This run uses the ASAP7 PDK with modified .lib files. The gates' delay, capacitance and power values were changed, so the results differ from those of the original ASAP7. The other PDK files (.lef, .gds, wire RC) are unchanged.

[src/rtl/combo_lock_fsm.sv]
// rtl/combo_lock_fsm.sv - four-digit code lock FSM; optional code reprogramming under COMBO_LOCK_PROGRAM_EN
module combo_lock_fsm #(
    parameter logic [15:0] CODE           = 16'h1234,
    parameter logic [31:0] OPEN_CYCLES    = 32'd50_000_000,
    parameter logic [31:0] FAIL_CYCLES    = 32'd25_000_000,
    parameter logic [31:0] LOCKOUT_CYCLES = 32'd250_000_000,
    parameter int unsigned MAX_FAILS      = 3
) (
    input  logic        clk,
    input  logic        rstn,
    input  logic [3:0]  enc,
    input  logic [1:0]  pb_press_type,
    output logic [15:0] display_value,
    output logic [1:0]  digit_idx,
    output logic        unlocked,
    output logic        alarm,
    output logic [2:0]  fail_cnt
);

`ifdef COMBO_LOCK_PROGRAM_EN
    typedef enum logic [2:0] {
        ST_ENTRY, ST_CHECK, ST_OPEN, ST_FAIL, ST_LOCKOUT, ST_PROGRAM
    } state_t;
`else
    typedef enum logic [2:0] {
        ST_ENTRY, ST_CHECK, ST_OPEN, ST_FAIL, ST_LOCKOUT
    } state_t;
`endif

    state_t      state_q, state_d;
    logic [15:0] entry_q, entry_d;
    logic [1:0]  idx_q, idx_d;
    logic [31:0] timer_q, timer_d;
    logic [2:0]  fail_q, fail_d;
    logic [15:0] disp_q, disp_d;
    logic        unl_q, unl_d;
    logic        alarm_q, alarm_d;
    logic [15:0] code_cur;
    logic [2:0]  fail_inc;
    logic        is_short, is_long;

    assign is_short = (pb_press_type == 2'b01);
    assign is_long  = (pb_press_type == 2'b10);
    assign fail_inc = (fail_q == 3'd7) ? 3'd7 : fail_q + 3'd1;

`ifdef COMBO_LOCK_PROGRAM_EN
    logic [15:0] code_q, code_d;
    logic        is_double;
    assign is_double = (pb_press_type == 2'b11);
    assign code_cur  = code_q;
`else
    assign code_cur  = CODE;
`endif

    always_ff @(posedge clk or negedge rstn) begin
        if (!rstn) begin
            state_q <= ST_ENTRY;
            entry_q <= 16'h0000;
            idx_q   <= 2'd0;
            timer_q <= 32'd0;
            fail_q  <= 3'd0;
            disp_q  <= 16'h0000;
            unl_q   <= 1'b0;
            alarm_q <= 1'b0;
`ifdef COMBO_LOCK_PROGRAM_EN
            code_q  <= CODE;
`endif
        end else begin
            state_q <= state_d;
            entry_q <= entry_d;
            idx_q   <= idx_d;
            timer_q <= timer_d;
            fail_q  <= fail_d;
            disp_q  <= disp_d;
            unl_q   <= unl_d;
            alarm_q <= alarm_d;
`ifdef COMBO_LOCK_PROGRAM_EN
            code_q  <= code_d;
`endif
        end
    end

    always_comb begin
        state_d = state_q;
        entry_d = entry_q;
        idx_d   = idx_q;
        timer_d = timer_q;
        fail_d  = fail_q;
`ifdef COMBO_LOCK_PROGRAM_EN
        code_d  = code_q;
`endif
        case (state_q)
            ST_ENTRY: begin
                if (is_short) begin
                    entry_d = {entry_q[11:0], enc};
                    idx_d   = idx_q + 2'd1;
                    if (idx_q == 2'd3) state_d = ST_CHECK;
                end else if (is_long) begin
                    entry_d = 16'h0000;
                    idx_d   = 2'd0;
                end
            end
            ST_CHECK: begin
                entry_d = 16'h0000;
                idx_d   = 2'd0;
                if (entry_q == code_cur) begin
                    fail_d  = 3'd0;
                    state_d = ST_OPEN;
                    timer_d = OPEN_CYCLES - 32'd1;
                end else begin
                    fail_d = fail_inc;
                    if ({29'd0, fail_inc} >= MAX_FAILS) begin
                        state_d = ST_LOCKOUT;
                        timer_d = LOCKOUT_CYCLES - 32'd1;
                    end else begin
                        state_d = ST_FAIL;
                        timer_d = FAIL_CYCLES - 32'd1;
                    end
                end
            end
            ST_OPEN: begin
                if (is_long) begin
                    state_d = ST_ENTRY;
`ifdef COMBO_LOCK_PROGRAM_EN
                end else if (is_double) begin
                    state_d = ST_PROGRAM;
                    entry_d = 16'h0000;
                    idx_d   = 2'd0;
`endif
                end else if (timer_q == 32'd0) begin
                    state_d = ST_ENTRY;
                end else begin
                    timer_d = timer_q - 32'd1;
                end
            end
            ST_FAIL: begin
                if (timer_q == 32'd0) state_d = ST_ENTRY;
                else                  timer_d = timer_q - 32'd1;
            end
            ST_LOCKOUT: begin
                if (timer_q == 32'd0) begin
                    state_d = ST_ENTRY;
                    fail_d  = 3'd0;
                end else begin
                    timer_d = timer_q - 32'd1;
                end
            end
`ifdef COMBO_LOCK_PROGRAM_EN
            ST_PROGRAM: begin
                // No timeout here: the operator stays until four digits or an abort.
                if (is_short) begin
                    entry_d = {entry_q[11:0], enc};
                    idx_d   = idx_q + 2'd1;
                    if (idx_q == 2'd3) begin
                        code_d  = {entry_q[11:0], enc};
                        entry_d = 16'h0000;
                        state_d = ST_ENTRY;
                    end
                end else if (is_long) begin
                    entry_d = 16'h0000;
                    idx_d   = 2'd0;
                    state_d = ST_ENTRY;
                end
            end
`endif
            default: begin
                state_d = ST_ENTRY;
                entry_d = 16'h0000;
                idx_d   = 2'd0;
            end
        endcase

        // Outputs are registered from the next state so they line up with it.
        disp_d  = entry_d;
        unl_d   = 1'b0;
        alarm_d = 1'b0;
        case (state_d)
            ST_OPEN: begin
                disp_d = 16'hAAAA;
                unl_d  = 1'b1;
            end
            ST_FAIL:    disp_d = 16'hEEEE;
            ST_LOCKOUT: begin
                disp_d  = 16'hDDDD;
                alarm_d = 1'b1;
            end
`ifdef COMBO_LOCK_PROGRAM_EN
            ST_PROGRAM: unl_d = 1'b1;
`endif
            default: disp_d = entry_d;
        endcase
    end

    assign display_value = disp_q;
    assign digit_idx     = idx_q;
    assign unlocked      = unl_q;
    assign alarm         = alarm_q;
    assign fail_cnt      = fail_q;

endmodule

[config.mk]
export PLATFORM = asap7
export DESIGN_NAME = combo_lock_fsm
export DESIGN_NICKNAME = d
export VERILOG_FILES = /design/src/rtl/combo_lock_fsm.sv
export SDC_FILE = /design/constraint.sdc
export NUM_CORES = 1
export LEC_CHECK = 0
export ABC_AREA = 0
export BUFFER_PORTS_ARGS = -buffer_cell BUFx2_ASAP7_75t_R
export CORE_MARGIN = 1.2
export CORE_UTILIZATION = 60
export CORNER = TC
export CTS_BUF_LIST = BUFx8_ASAP7_75t_R
export DETAILED_ROUTE_END_ITERATION = 8
export HOLD_SLACK_MARGIN = 8.0
export PLACE_DENSITY = 0.9
export SKIP_CTS_REPAIR_TIMING = 1
export SYNTH_ARGS = -nofsm -noshare
export SYNTH_HDL_FRONTEND = slang
export SYNTH_SLANG_ARGS = --single-unit
export TC_NLDM_LIB_FILES = /design/modified/asap7sc7p5t_AO_RVT_TT_nldm_211120.lib /design/modified/asap7sc7p5t_INVBUF_RVT_TT_nldm_220122.lib /design/modified/asap7sc7p5t_OA_RVT_TT_nldm_211120.lib /design/modified/asap7sc7p5t_SIMPLE_RVT_TT_nldm_211120.lib /design/modified/asap7sc7p5t_SEQ_RVT_TT_nldm_220123.lib
export TNS_END_PERCENT = 20
[constraint.sdc]
# times in ps, capacitances in fF
create_clock -name clk -period 280 [get_ports clk]
set_input_delay 70 -clock clk [delete_from_list [all_inputs] [get_ports clk]]
set_output_delay 70 -clock clk [all_outputs]
set_load 2 [all_outputs]
[asap7_excerpts/config.mk]
# Some lines of asap7/config.mk
# A value set with ?= is a default, which the design's own settings replace.
export DONT_USE_CELLS          = *x1p*_ASAP7* *xp*_ASAP7*
export DONT_USE_CELLS          += SDF* ICG*
export IO_PLACER_H             ?= M4
export IO_PLACER_V             ?= M5
export PLACE_DENSITY ?= 0.60
export MIN_ROUTING_LAYER       ?= M2
export MIN_CLK_ROUTING_LAYER   ?= M4
export MAX_ROUTING_LAYER       ?= M7
[asap7_excerpts/tech.lef]
# Some lines of asap7/lef/asap7_tech_1x_201209.lef
LAYER M1
  TYPE ROUTING ;
  DIRECTION VERTICAL ;
  PITCH 0.036 ;
  WIDTH 0.018 ;
END M1
LAYER M2
  TYPE ROUTING ;
  DIRECTION HORIZONTAL ;
  WIDTH 0.018 ;
  PITCH 0.045 0.036 ;
END M2
LAYER M3
  TYPE ROUTING ;
  DIRECTION VERTICAL ;
  PITCH 0.036 ;
  WIDTH 0.018 ;
END M3
LAYER M4
  TYPE ROUTING ;
  DIRECTION HORIZONTAL ;
  PITCH 0.048 ;
  WIDTH 0.024 ;
END M4
LAYER M5
  TYPE ROUTING ;
  DIRECTION VERTICAL ;
  PITCH 0.048 ;
  WIDTH 0.024 ;
END M5
LAYER M6
  TYPE ROUTING ;
  DIRECTION HORIZONTAL ;
  PITCH 0.064 ;
  WIDTH 0.032 ;
END M6
LAYER M7
  TYPE ROUTING ;
  DIRECTION VERTICAL ;
  PITCH 0.064 ;
  WIDTH 0.032 ;
  TYPE ROUTING ;
  DIRECTION VERTICAL ;
END M7
# Some lines of asap7/lef/asap7sc7p5t_28_R_1x_220121a.lef
SITE asap7sc7p5t
  CLASS CORE ;
  SIZE 0.054 BY 0.270 ;
END asap7sc7p5t
[asap7_excerpts/setRC.tcl]
# Some lines of asap7/setRC.tcl
# Resistance in kohm and capacitance in fF, per um of wire. Final timing uses extracted values instead.
set_layer_rc -layer M2 -resistance 4.62311E-02 -capacitance 1.84542E-01
set_layer_rc -layer M3 -resistance 3.63251E-02 -capacitance 1.53955E-01
set_layer_rc -layer M4 -resistance 2.03083E-02 -capacitance 1.89434E-01
set_layer_rc -layer M5 -resistance 1.93005E-02 -capacitance 1.71593E-01
set_layer_rc -layer M6 -resistance 1.18619E-02 -capacitance 1.76146E-01
set_layer_rc -layer M7 -resistance 1.25311E-02 -capacitance 1.47030E-01
set_wire_rc -signal -resistance 3.23151E-02 -capacitance 1.73323E-01
set_wire_rc -clock -resistance 5.13971E-02 -capacitance 1.44549E-01
[asap7_excerpts/modified/cells.lib]
/* modified .lib (not the original values) */
/* An excerpt, not the whole library; the values are the modified ones that the flow read. It holds,
   for a selection of cell families, the type with the most instances after synthesis of run 1. It
   also covers part of the worst setup path after layout of run 1. Delay tables are given for some
   arcs of that path, cut to the rows and columns near its slews and loads. Where several tables fit
   an arc's edges, the slowest sets its delay; tables that set no delay on this path are left out.
   The other tables are samples, cut to their first index points. All files have the units and
   conditions of the first. Everything else is left out. */
/* /design/modified/asap7sc7p5t_AO_RVT_TT_nldm_211120.lib (modified) */
library (asap7sc7p5t_AO_RVT_TT_nldm_211120) {
  delay_model : table_lookup;
  capacitive_load_unit (1,ff);
  leakage_power_unit : "1pW";
  time_unit : "1ps";
  voltage_unit : "1V";
  nom_voltage : 0.7;
  lu_table_template (delay_template_7x7_x1) {
    variable_1 : input_net_transition;
    variable_2 : total_output_net_capacitance;
  }
  power_lut_template (power_template_7x7_x1) {
    variable_1 : input_transition_time;
    variable_2 : total_output_net_capacitance;
  }
  cell (AO21x1_ASAP7_75t_R) {
    area : 0.08748;
    leakage_power () {
      value : 54.5999;
    }
    pin (Y) {
      direction : output;
      function : "(A1 * A2) + (B)";
      timing () {
        related_pin : "A1";
        timing_sense : positive_unate;
        timing_type : combinational;
        cell_rise (delay_template_7x7_x1) {
          index_1 ("5, 10");
          index_2 ("0.72, 1.44, 2.88");
          values ( \
            "9.92881, 11.8776, 15.4187", \
            "10.5886, 12.5364, 16.0743" \
          );
        }
      }
      internal_power () {
        related_pin : "B";
        when : "(!A1 * !A2)";
        rise_power (power_template_7x7_x1) {
          index_1 ("5, 10, 20");
          index_2 ("0.72, 1.44");
          values ( \
            "0.103093, 0.107229", \
            "0.0988502, 0.102752", \
            "0.0946927, 0.0979809" \
          );
        }
      }
    }
    pin (A1) {
      direction : input;
      capacitance : 0.783995;
    }
    pin (A2) {
      direction : input;
      capacitance : 0.803728;
    }
    pin (B) {
      direction : input;
      capacitance : 0.804739;
    }
  }
}
/* /design/modified/asap7sc7p5t_INVBUF_RVT_TT_nldm_220122.lib (modified) */
library (asap7sc7p5t_INVBUF_RVT_TT_nldm_211120) {
  lu_table_template (delay_template_7x7_x1) {
    variable_1 : input_net_transition;
    variable_2 : total_output_net_capacitance;
  }
  cell (BUFx2_ASAP7_75t_R) {
    area : 0.0729;
    leakage_power () {
      value : 70.9415;
    }
    pin (Y) {
      direction : output;
      function : "A";
      timing () {
        related_pin : "A";
        timing_sense : positive_unate;
        timing_type : combinational;
        cell_rise (delay_template_7x7_x1) {
          index_1 ("5, 10");
          index_2 ("1.44, 2.88, 5.76");
          values ( \
            "14.0541, 16.8057, 21.764", \
            "15.5293, 18.2231, 23.2723" \
          );
        }
      }
    }
    pin (A) {
      direction : input;
      capacitance : 0.59305;
    }
  }
  cell (INVx1_ASAP7_75t_R) {
    area : 0.04374;
    leakage_power () {
      value : 38.8807;
    }
    pin (Y) {
      direction : output;
      function : "!A";
      timing () {
        related_pin : "A";
        timing_sense : negative_unate;
        timing_type : combinational;
        cell_rise (delay_template_7x7_x1) {
          index_1 ("5, 10");
          index_2 ("0.72, 1.44");
          values ( \
            "4.48965, 6.39681", \
            "5.65458, 7.55034" \
          );
        }
      }
    }
    pin (A) {
      direction : input;
      capacitance : 0.824504;
    }
  }
}
/* /design/modified/asap7sc7p5t_OA_RVT_TT_nldm_211120.lib (modified) */
library (asap7sc7p5t_OA_RVT_TT_nldm_211120) {
  lu_table_template (delay_template_7x7_x1) {
    variable_1 : input_net_transition;
    variable_2 : total_output_net_capacitance;
  }
  cell (OA21x2_ASAP7_75t_R) {
    area : 0.10206;
    leakage_power () {
      value : 74.6852;
    }
    pin (Y) {
      direction : output;
      function : "(A1 * B) + (A2 * B)";
      timing () {
        related_pin : "A1";
        timing_sense : positive_unate;
        timing_type : combinational;
        cell_rise (delay_template_7x7_x1) {
          index_1 ("5, 10, 20");
          index_2 ("1.44, 2.88, 5.76");
          values ( \
            "14.7244, 17.2989, 21.7673", \
            "15.7861, 18.3588, 22.8217", \
            "18.097, 20.6306, 25.1013" \
          );
        }
      }
    }
    pin (A1) {
      direction : input;
      capacitance : 0.52695;
    }
    pin (A2) {
      direction : input;
      capacitance : 0.555646;
    }
    pin (B) {
      direction : input;
      capacitance : 0.544021;
    }
  }
}
/* /design/modified/asap7sc7p5t_SIMPLE_RVT_TT_nldm_211120.lib (modified) */
library (asap7sc7p5t_SIMPLE_RVT_TT_nldm_211120) {
  lu_table_template (delay_template_7x7_x1) {
    variable_1 : input_net_transition;
    variable_2 : total_output_net_capacitance;
  }
  power_lut_template (power_template_7x7_x1) {
    variable_1 : input_transition_time;
    variable_2 : total_output_net_capacitance;
  }
  cell (AND3x1_ASAP7_75t_R) {
    area : 0.08748;
    leakage_power () {
      value : 74.5624;
    }
    pin (Y) {
      direction : output;
      function : "(A * B * C)";
    }
    pin (A) {
      direction : input;
      capacitance : 0.84335;
    }
    pin (B) {
      direction : input;
      capacitance : 0.790811;
    }
    pin (C) {
      direction : input;
      capacitance : 0.789775;
    }
  }
  cell (AND4x1_ASAP7_75t_R) {
    area : 0.10206;
    pin (Y) {
      direction : output;
      function : "(A * B * C * D)";
      timing () {
        related_pin : "C";
        timing_sense : positive_unate;
        timing_type : combinational;
        cell_fall (delay_template_7x7_x1) {
          index_1 ("40, 80, 160");
          index_2 ("0.72, 1.44, 2.88");
          values ( \
            "22.4374, 24.8164, 29.0784", \
            "28.857, 31.3569, 35.7379", \
            "37.2387, 40.0013, 44.5565" \
          );
        }
      }
    }
    pin (A) {
      direction : input;
      capacitance : 0.850307;
    }
    pin (B) {
      direction : input;
      capacitance : 0.790105;
    }
    pin (C) {
      direction : input;
      capacitance : 0.785505;
    }
    pin (D) {
      direction : input;
      capacitance : 0.811924;
    }
  }
  cell (AND5x2_ASAP7_75t_R) {
    area : 0.2916;
    pin (Y) {
      direction : output;
      function : "(A * B * C * D * E)";
      timing () {
        related_pin : "C";
        timing_sense : positive_unate;
        timing_type : combinational;
        cell_rise (delay_template_7x7_x1) {
          index_1 ("10, 20, 40");
          index_2 ("5.76, 11.52, 23.04");
          values ( \
            "41.6785, 52.8366, 73.0316", \
            "43.5196, 54.6768, 74.8741", \
            "46.7728, 57.9289, 78.1307" \
          );
        }
      }
    }
    pin (A) {
      direction : input;
      capacitance : 1.4263;
    }
    pin (B) {
      direction : input;
      capacitance : 1.35703;
    }
    pin (C) {
      direction : input;
      capacitance : 1.39828;
    }
    pin (D) {
      direction : input;
      capacitance : 1.35509;
    }
    pin (E) {
      direction : input;
      capacitance : 1.33696;
    }
  }
  cell (NAND2x1_ASAP7_75t_R) {
    area : 0.08748;
    leakage_power () {
      value : 68.4266;
    }
    pin (Y) {
      direction : output;
      function : "(!A) + (!B)";
      timing () {
        related_pin : "B";
        timing_sense : negative_unate;
        timing_type : combinational;
        cell_rise (delay_template_7x7_x1) {
          index_1 ("5, 10, 20");
          index_2 ("0.72, 1.44");
          values ( \
            "6.65101, 9.07125", \
            "8.02798, 10.4032", \
            "10.5136, 13.2561" \
          );
        }
      }
      internal_power () {
        related_pin : "B";
        rise_power (power_template_7x7_x1) {
          index_1 ("5, 10");
          index_2 ("0.72, 1.44");
          values ( \
            "0.145421, 0.151206", \
            "0.1397, 0.144233" \
          );
        }
      }
    }
    pin (A) {
      direction : input;
      capacitance : 0.930772;
    }
    pin (B) {
      direction : input;
      capacitance : 0.930911;
    }
  }
  cell (NOR2x1_ASAP7_75t_R) {
    area : 0.08748;
    leakage_power () {
      value : 59.9058;
    }
    pin (Y) {
      direction : output;
      function : "(!A * !B)";
    }
    pin (A) {
      direction : input;
      capacitance : 1.42193;
    }
    pin (B) {
      direction : input;
      capacitance : 1.4444;
    }
  }
  cell (NOR2x2_ASAP7_75t_R) {
    area : 0.1458;
    pin (Y) {
      direction : output;
      function : "(!A * !B)";
      timing () {
        related_pin : "A";
        timing_sense : negative_unate;
        timing_type : combinational;
        cell_fall (delay_template_7x7_x1) {
          index_1 ("20, 40");
          index_2 ("5.76, 11.52, 23.04");
          values ( \
            "16.1617, 23.3445, 37.5394", \
            "21.2753, 28.7215, 43.2044" \
          );
        }
      }
    }
    pin (A) {
      direction : input;
      capacitance : 2.74172;
    }
    pin (B) {
      direction : input;
      capacitance : 2.91218;
    }
  }
  cell (OR3x1_ASAP7_75t_R) {
    area : 0.08748;
    leakage_power () {
      value : 70.1384;
    }
    pin (Y) {
      direction : output;
      function : "(A) + (B) + (C)";
      timing () {
        related_pin : "A";
        timing_sense : positive_unate;
        timing_type : combinational;
        cell_rise (delay_template_7x7_x1) {
          index_1 ("5, 10");
          index_2 ("0.72, 1.44");
          values ( \
            "7.45063, 9.1644", \
            "8.38902, 10.0995" \
          );
        }
      }
    }
    pin (A) {
      direction : input;
      capacitance : 0.632915;
    }
    pin (B) {
      direction : input;
      capacitance : 0.591776;
    }
    pin (C) {
      direction : input;
      capacitance : 0.592082;
    }
  }
  cell (TIEHIx1_ASAP7_75t_R) {
    area : 0.04374;
    leakage_power () {
      value : 0.5261;
    }
    pin (H) {
      direction : output;
      function : "1";
    }
  }
  cell (XOR2x2_ASAP7_75t_R) {
    area : 0.16038;
    leakage_power () {
      value : 129.219;
    }
    pin (Y) {
      direction : output;
      function : "(A * !B) + (!A * B)";
      timing () {
        related_pin : "B";
        timing_sense : positive_unate;
        timing_type : combinational;
        when : "!A";
        cell_fall (delay_template_7x7_x1) {
          index_1 ("10, 20");
          index_2 ("1.44, 2.88, 5.76");
          values ( \
            "21.2913, 24.076, 28.6323", \
            "23.3316, 26.1186, 30.667" \
          );
        }
      }
    }
    pin (A) {
      direction : input;
      capacitance : 1.00371;
    }
    pin (B) {
      direction : input;
      capacitance : 1.05951;
    }
  }
}
/* /design/modified/asap7sc7p5t_SEQ_RVT_TT_nldm_220123.lib (modified) */
library (asap7sc7p5t_SEQ_RVT_TT_nldm_220123) {
  lu_table_template (delay_template_7x7) {
    variable_1 : input_net_transition;
    variable_2 : total_output_net_capacitance;
  }
  power_lut_template (passive_power_template_7x1) {
    variable_1 : input_transition_time;
  }
  cell (DFFASRHQNx1_ASAP7_75t_R) {
    area : 0.37908;
    leakage_power () {
      value : 155.82;
    }
    pin (QN) {
      direction : output;
      function : "IQN";
      timing () {
        related_pin : "CLK";
        timing_sense : non_unate;
        timing_type : rising_edge;
        cell_rise (delay_template_7x7) {
          index_1 ("5, 10, 20");
          index_2 ("1.44, 2.88, 5.76");
          values ( \
            "31.6247, 36.4009, 44.3009", \
            "32.5895, 37.369, 45.2695", \
            "34.4782, 39.2526, 47.1503" \
          );
        }
      }
    }
    pin (CLK) {
      direction : input;
      capacitance : 0.523076;
      internal_power () {
        when : "(!D * !RESETN * !SETN * !QN)";
        rise_power (passive_power_template_7x1) {
          index_1 ("5, 10, 20");
          values ( \
            "0.19759, 0.19544, 0.191829" \
          );
        }
      }
    }
    pin (D) {
      direction : input;
      capacitance : 0.634697;
    }
    pin (RESETN) {
      direction : input;
      capacitance : 0.835963;
    }
    pin (SETN) {
      direction : input;
      capacitance : 1.21978;
    }
    ff (IQN,IQNN) {
      clear : "!SETN";
      clocked_on : "CLK";
      next_state : "!D";
      preset : "!RESETN";
    }
  }
}
(results with the modified .lib)
# == Cells and area after synthesis of run 1, for the excerpt's cell types ==
# synth_cell_usage
lib_cell,n,area_um2
DFFASRHQNx1,73,27.673
INVx1,48,2.100
AO21x1,32,2.799
NAND2x1,26,2.274
AND3x1,21,1.837
AND4x1,18,1.837
OA21x2,16,1.633
NOR2x1,13,1.137
BUFx2,13,0.948
OR3x1,11,0.962
XOR2x2,10,1.604
AND5x2,2,0.583
NOR2x2,1,0.146
TIEHIx1,1,0.044
other types (25),88,10.818
total,373,56.395

# == Cell delays on the worst setup path of the routed design of run 1 ==
# With extracted wires. A load is pins plus wire; the timer also models wire resistance, so a delay can differ from the table's value at that load.
# layout_launch
kind,register -> register
launch_clk_at_ps,44.4
# layout_path_arcs
lib_cell,pins,edges,input_wire_delay_ps,in_slew_ps,fanout,load_fF,cell_delay_ps,t_out_ps
DFFASRHQNx1,CLK->QN,rise->rise,0.0,14.6,5,4.38,42.1,86.5
AND4x2,D->Y,rise->rise,0.4,30.4,2,2.48,36.6,123.5
AND5x2,C->Y,rise->rise,0.3,18.5,6,6.43,44.4,168.2
AND5x2,C->Y,rise->rise,0.5,33.3,5,6.66,47.1,215.8
NOR2x2,A->Y,rise->fall,0.6,34.3,13,12.56,27.4,243.8
AND4x1,C->Y,fall->fall,2.9,41.8,1,1.11,24.0,270.7
XOR2x2,B->Y,fall->fall,0.1,10.0,1,1.07,20.6,291.3
NAND2x1,B->Y,fall->rise,0.1,8.1,1,0.84,7.9,299.3
# layout_capture
arrival_time_ps,299.4
required_time_ps,312.3
slack_ps,13.0

(results with the modified .lib)
==> results of run 1 <==
sequential cells by signal, summed over array words and instances (netlist names):
| signal | cells |
|---|---|
| timer_q | 32 |
| entry_q | 16 |
| alarm | 1 |
| unlocked | 1 |
| state_q | 2 |
| fail_cnt | 3 |
| digit_idx | 2 |
| display_value | 16 |
metrics by stage:
| stage | worst slack [ps] | hold WS (ps) |
|---|---|---|
| floorplan | 13.6 | 32.2 |
| global placement | 19.1 | 33.1 |
| detailed placement | 15.6 | 33.5 |
| CTS | 16.0 | 31.5 |
| global route | 7.69 | 31.0 |
| finish | 13.0 | 31.7 |
layer usage:
metal	GRT usage, %	share of wire (%)	up-vias	routed length [um]
M1	-	-	1431	-
M2	20.3	31	2115	348
M3	19.7	53	346	584
M4	2.56	13	30	141
M5	2.97	2.7	0	30
M6	0	0	0	0
M7	0	0	-	0
power groups by stage:
| stage | Sequential, uW | Clock (uW) | Combinational [uW] |
|---|---|---|---|
| 2_1_floorplan | 392 | 0 | 524 |
| 3_3_place_gp | 387 | 0 | 606 |
| 3_5_place_dp | 391 | 0 | 616 |
| 4_1_cts | 387 | 235 | 620 |
| 5_1_grt | 393 | 244 | 646 |
| 6_report | 388 | 235 | 624 |
area by class of cell:
cell class                 count  area, um2
tap                           70       2.04
timing repair buffer          45       3.62
inverter                      49       2.16
clock inverter                 7      0.510
tie                           73       3.19
clock buffer                   9       1.57
multi-input combinational    234       25.2
fill                         417       24.8
sequential                    73       27.7
cell usage in the layout, fill, tap and decap left out, drive strengths merged:
master | synthesis | layout
AND2 | 10 | 10
AND3 | 25 | 25
AND4 | 23 | 23
AND5 | 3 | 3
AO21 | 36 | 36
AO22 | 7 | 7
AO31 | 1 | 1
AO32 | 1 | 1
AOI21 | 7 | 7
AOI211 | 3 | 3
AOI22 | 2 | 2
BUF | 16 | 54
DFFASRHQN | 73 | 73
INV | 49 | 56
NAND2 | 26 | 26
NOR2 | 14 | 14
NOR3 | 2 | 2
OA21 | 16 | 16
OA211 | 2 | 2
OAI21 | 10 | 10
OAI22 | 10 | 10
OR2 | 7 | 7
OR3 | 11 | 11
OR4 | 3 | 3
OR5 | 1 | 1
TIEHI | 1 | 73
XNOR2 | 4 | 4
XOR2 | 10 | 10
logic make-up after synthesis:
| group | synth area share (%) |
|---|---|
| xor gates and xnor gates | 3.98 |
| AOI/OAI and AO/OA | 18.8 |
| other | 0.0776 |
| buffers and inverters | 6.13 |
| and+or+nand+nor | 21.9 |
| DFF | 49.1 |
path summary, 6_finish.rpt:
| path | slack [ps] | startpoint | depth (start not counted) | to |
|---|---|---|---|---|
| worst max-delay path | 13 | timer_q[0] | 7 | timer_q[13] |
| worst min-delay path | 32 | entry_q[2] | 1 | entry_q[6] |
| worst max register to register | 13 | timer_q[0] | 7 | timer_q[13] |
| worst min register to register | 32 | entry_q[2] | 1 | entry_q[6] |
| max in group asynchronous | 182 | rstn | 2 | display_value[7] |
| min in group asynchronous | 47 | rstn | 2 | fail_cnt[0] |
==> results.cfg, run 1 <==
[yosys]
syn_area_per_cell_um2 = 0.151
synthArstFlopShare_pct = 100
yosysTopAreaCell = DFFASRHQNx1
synth_ff_type = DFFASRHQNx1
ys_warn_count = 1
synth_top_area_share_pct = 49.1
syn_inst = 373
syn_area_um2 = 56.4
synth_seq_cells = 73
synthTopCellsByArea = DFFASRHQNx1 (49%), AO21x1 (5.0%), NAND2x1 (4.0%)
synth.most_common_cell = DFFASRHQNx1
ys_top_cells_by_count = DFFASRHQNx1 (73), INVx1 (48), AO21x1 (32)
ys_types = 39
ys_seq_area_share_pct = 49.1

[pwr]
p_int_uw = 620
pwr-share-clk_pct = 18.8
ir_drop_mv = 8.00
p_per_area_mw_per_mm2 = 18900
power.switching_uw = 626
pwr-share-seq_pct = 31.1
power.total_uw = 1250
p_comb_share_pct = 50.1
power.leakage_uw = 0.0274
swShare_pct = 50.2

[floorplan]
rows = 35
die_area_um2 = 146
core-area_um2 = 90.8
chipWidth_um = 12.1
initial_core_util_pct = 62.1
io_pins = 31
die_h_um = 12.1

[cells_and_area]
diodes = 0
fin_util_pct = 72.6
fin_area_um2 = 66.0
nNetsFinal = 493
area_growth_pct = 17.0
final_cells = 560
drive_above_1_share_pct = 25.9

[sta]
slew_viol_final = 0
finalSetupViolCount = 0
setup_tns_ps = 0
finClkSkew_ps = 4.07
tightestPinTransition_ps = 153
period_minus_slack_ps = 267
relSlewSlack_pct = 52.1
rsz0062_at_grt = no
period_share_pct = 95.4
hold_viol = 0
clock.fmax_mhz = 3740

[clocking]
cts_tree = built
clk_pin_slew_worst_paths_ps = 15
cts_sinks = 73
clk_path_buf_depth = 2
numCtsBuffers = 9
cts_root_buf = BUFx8
clock_latency_ps = 46
htreeDepth = 3

[worst_setup_path]
crit_path_start_kind = flip-flop
cp_slowest_cell = AND5x2
worstSetupEndpointType = flip-flop
crit_top_cell = AND5x2
crit_family = simple AND/OR/NAND/NOR gates
worst_path_largest_cell_delay_ps = 47
critical_path_class = flip-flop to flip-flop
critical_path_required_ps = 312
cp_max_fo = 13
crit_arrival_ps = 299
critPathBufInv = 0
path_cells = AND4x2 > AND5x2 > AND5x2 > NOR2x2 > AND4x1 > XOR2x2 > NAND2x1

[detailed_routing]
viasPerCell = 7.00
vias = 3922
detail-route-antenna-nets = 0
wire_per_inst_um = 1.97
drt_iter0_drc = 135
drcViolationCount = 0
first_pass_iters = 4
drt-total-wl_mm = 1.11

[placement]
io_buffers = 30
hpwl_um = 811
place_area_um2 = 63.9
gp_congestion = 0.583
place_inst = 544

[run_status]
status = finished clean

[global_route]
overflow = 0
grt_pass1_wl_mm = 1.79
grt_max_degree = 74
grt_usage_pct = 9.34
grt_pass1_vias = 3645

[min_path]
worst_hold_path_type = flip-flop to flip-flop

[flow_run]
maxCapViolations = 0
Note: power is estimated with default switching activity, not from simulation.
==> run 2: changes to the inputs <==
CORE_MARGIN = 2.5   (was 1.2)
(results with the modified .lib)
==> results.cfg, run 2 (synthesized netlist as in run 1, its figures left out) <==
[run_status]
status = finished clean

[floorplan]
die_area_um2 = 216
core-area_um2 = 90.8
initial_core_util_pct = 62.1
rows = 35
die_h_um = 14.7
chipWidth_um = 14.7
io_pins = 31

[worst_setup_path]
reg2reg_from = timer_q[2]
crit_family = simple AND/OR/NAND/NOR gates
crit_path_start_kind = flip-flop
crit_arrival_ps = 298
path_cells = AND4x2 > BUFx3 > NAND2x1 > OR5x1 > AND2x2 > BUFx6f > AND3x1 > NOR2x1 > OA21x2
timing.rr.end = timer_q[29]
worstSetupEndpointType = flip-flop
r2r_cells = 9
critical_path_class = flip-flop to flip-flop
worst_path_largest_cell_delay_ps = 38
critical_path_required_ps = 313
cp_slowest_cell = DFFASRHQNx1
regToRegSetupSlack_ps = 15
critPathBufInv = 2
cp_max_fo = 13

[cells_and_area]
diodes = 0
drive_above_1_share_pct = 26.3
area_growth_pct = 17.4
largest_register = timer_q
nNetsFinal = 494
final_cell_mix = DFFASRHQNx1 (73), TIEHIx1 (73), INVx1 (48), AO21x1 (32), BUFx2 (30)
largest_reg_flops = 32

[sta]
clock.fmax_mhz = 3770
finClkSkew_ps = 4.09
period_share_pct = 94.7
tightestPinTransition_ps = 98.8
period_minus_slack_ps = 265
slew_viol_final = 0
hold_viol = 0
hold_ws_ps = 32.2
setup_tns_ps = 0
finalSetupViolCount = 0
rsz0062_at_grt = no
relSlewSlack_pct = 69.1

[pwr]
ir_drop_mv = 7.42
power.leakage_uw = 0.0276
power.total_uw = 1260
p_per_area_mw_per_mm2 = 19000

[detailed_routing]
drcViolationCount = 0
drt_iter0_drc = 162
drt-total-wl_mm = 1.12
detail-route-antenna-nets = 0
viasPerCell = 7.06
vias = 3958
wire_per_inst_um = 1.99
first_pass_iters = 4

[clocking]
cts_sinks = 73
cts_tree = built
cts_root_buf = BUFx8
clk_path_buf_depth = 2
clk_pin_slew_worst_paths_ps = 16
clock_latency_ps = 46
htreeDepth = 3
numCtsBuffers = 9

[flow_run]
maxCapViolations = 0

[min_path]
worst_hold_path_type = flip-flop to flip-flop
whs_endpoint = entry_q[8]
holdPathStages = 1
min_from = entry_q[4]

[placement]
io_buffers = 30
gp_congestion = 0.586
hpwl_um = 848

[global_route]
grt_max_degree = 53
grt_usage_pct = 6.45
grt_pass1_vias = 3656
overflow = 0
grt_pass1_wl_mm = 1.81
-- run 2: cell count changes in the layout (fill, tap and decap cells not counted) --
cell	delta
BUFx10	+1
BUFx6f	-1
INVx1	-1
INVx5	+1
BUFx3	+1
-- run 2: worst register-to-register path, stage by stage, from the launching register on --
cell,delay (ps)
DFFASRHQNx1,38
AND4x2,36
BUFx3,23
NAND2x1,14
OR5x1,30
AND2x2,36
BUFx6f,31
AND3x1,21
NOR2x1,9
OA21x2,15
-- run 2: stage by stage --
stage	cell area, um2	utilization [%]	cells	setup WS, ps
finish	66.2	72.9	561	14.8
global route	66.2	72.9	561	9.60
CTS	66.2	72.9	561	18.0
detailed placement	64.0	70.5	545	13.1
global placement	64.0	70.5	545	15.5
floorplan	59.5	-	445	13.6
-- run 2: worst max path at each step --
stage                     startpoint          end  depth (start not counted)
finish                    timer_q[2]  timer_q[29]                          9
global route              timer_q[1]  timer_q[29]                          9
CTS                       timer_q[2]  timer_q[29]                          9
detailed placement  pb_press_type[1]  timer_q[30]                          8
global placement    pb_press_type[1]  timer_q[30]                          8
floorplan                 timer_q[0]  timer_q[30]                          7
-- run 2: layout make-up --
cell class | instances | area [um2]
clock buffer | 9 | 1.57
clock inverter | 7 | 0.569
fill | 418 | 24.6
inverter | 49 | 2.16
multi-input combinational | 234 | 25.2
sequential | 73 | 27.7
tap | 70 | 2.04
tie | 73 | 3.19
timing repair buffer | 46 | 3.76
-- run 2: layer usage --
layer	up-vias	wire [um]	GRT usage (%)
M6	0	0	0
M7	-	0	0
M1	1433	-	-
M2	2187	344	13.0
M5	0	37	1.90
M4	41	148	2.86
M3	297	587	13.6
-- run 2: report_power, final --
group | switching (uW) | internal (uW) | leakage, uW | total (uW)
Sequential | 102 | 287 | 0.00650 | 389
Combinational | 387 | 240 | 0.0195 | 627
Clock | 139 | 103 | 0.00160 | 242
==> run 3: changes to the inputs <==
CORE_UTILIZATION = 35   (was 60)
PLACE_DENSITY = 0.62   (was 0.9)
(results with the modified .lib)
==> results.cfg, run 3 (synthesized netlist as in run 1, its figures left out) <==
[run_status]
status = finished clean

[worst_setup_path]
regToRegSetupSlack_ps = 12
crit_arrival_ps = 309
crit_path_start_kind = flip-flop
critical_path_required_ps = 321
cp_max_fo = 13
critical_path_class = flip-flop to flip-flop
worstSetupEndpointType = flip-flop

[clocking]
clock_latency_ps = 46
numCtsBuffers = 9
cts_tree = built
cts_sinks = 73
clk_pin_slew_worst_paths_ps = 15
cts_root_buf = BUFx8
clk_path_buf_depth = 2
htreeDepth = 3

[cells_and_area]
diodes = 0
largest_register = timer_q
final_cell_mix = DFFASRHQNx1 (73), TIEHIx1 (73), INVx1 (48), AO21x1 (32), BUFx2 (30)
fin_area_um2 = 66.6
multiInputGateArea_um2 = 25.2
seqCellArea_um2 = 27.7
fillers = 800
largest_reg_flops = 32
drive_above_1_share_pct = 26.1
nNetsFinal = 493
area_growth_pct = 18.2

[pwr]
power.switching_uw = 627
pwr-share-clk_pct = 19.7
p_comb_share_pct = 49.4
power.leakage_uw = 0.0274
pwr-share-seq_pct = 30.9
p_per_area_mw_per_mm2 = 18700
swShare_pct = 50.2
p_int_uw = 622
ir_drop_mv = 4.90

[floorplan]
initial_core_util_pct = 35.9
chipWidth_um = 17.7
rows = 46
die_h_um = 17.7
core-area_um2 = 157
die_area_um2 = 313
io_pins = 31

[placement]
hpwl_um = 843
gp_congestion = 0.537
io_buffers = 30
place_area_um2 = 64.5

[detailed_routing]
wire_per_inst_um = 1.98
drcViolationCount = 0
viasPerCell = 6.69
first_pass_iters = 4
drt_iter0_drc = 125
detail-route-antenna-nets = 0
vias = 3891
drt-total-wl_mm = 1.15

[sta]
tightestPinTransition_ps = 179
period_share_pct = 95.6
rsz0062_at_grt = no
finClkSkew_ps = 3.42
period_minus_slack_ps = 268
relSlewSlack_pct = 44.0
slew_viol_final = 0
setup_tns_ps = 0
finalSetupViolCount = 0
clock.fmax_mhz = 3740
hold_ws_ps = 33.1
hold_viol = 0

[global_route]
overflow = 0
grt_pass1_vias = 3436
grt_max_degree = 74
grt_pass1_wl_mm = 1.82
grt_usage_pct = 4.50

[min_path]
worst_hold_path_type = flip-flop to flip-flop

[flow_run]
maxCapViolations = 0
-- run 3: cell count changes in the layout (fill, tap and decap cells not counted) --
cell    before  now
BUFx10       1    0
INVx4        1    2
INVx3        3    2
-- run 3: layout make-up --
cell class	instances	share of cell area [%]
clock buffers	9	2.36
clock inverters	7	0.875
inverters	49	3.24
multi-input cells	234	37.8
flip-flops and latches	73	41.5
well taps	92	4.03
tie cells	73	4.79
repair buffers	45	5.34
-- run 3: path summary, 6_finish.rpt --
check | from | to | cells after the start
setup reg to reg | timer_q[1] | display_value[10] | 8
max in group asynchronous | rstn | display_value[9] | 2
min in group asynchronous | rstn | timer_q[20] | 2
setup / recovery | timer_q[1] | display_value[10] | 8
hold reg to reg | entry_q[4] | entry_q[8] | 1
hold / removal | entry_q[4] | entry_q[8] | 1
-- run 3: through the flow --
step	std cells	worst slack, ps	util [%]	total power (uW)
5_1_grt	582	8.34	42.5	1300
3_3_place_gp	566	15.9	41.1	1000
2_1_floorplan	445	13.6	-	916
6_report	582	12.4	42.5	1250
3_5_place_dp	566	15.4	41.1	1010
4_1_cts	582	16.2	42.5	1250
-- run 3: power by group through the flow --
stage	sequential (uW)	combinational [uW]	clock, uW
2_1_floorplan	392	524	0
3_3_place_gp	389	615	0
3_5_place_dp	389	619	0
4_1_cts	385	621	248
5_1_grt	393	648	259
6_report	386	617	245
-- run 3: critical path, cell delays in order (launching register included) --
cell	delay, ps
DFFASRHQNx1	42
AND4x2	36
BUFx3	23
NAND2x1	13
OR5x1	30
AND2x2	37
BUFx3	38
OA21x2	21
AO21x2	15
-- run 3: per-layer routing --
| layer | wire (um) | GRT usage, % | share of wire (%) |
|---|---|---|---|
| M7 | 0 | 0 | 0 |
| M6 | 0 | 0 | 0 |
| M5 | 24 | 0.986 | 2.1 |
| M4 | 116 | 2.58 | 10 |
| M3 | 589 | 9.08 | 51 |
| M2 | 420 | 9.21 | 37 |
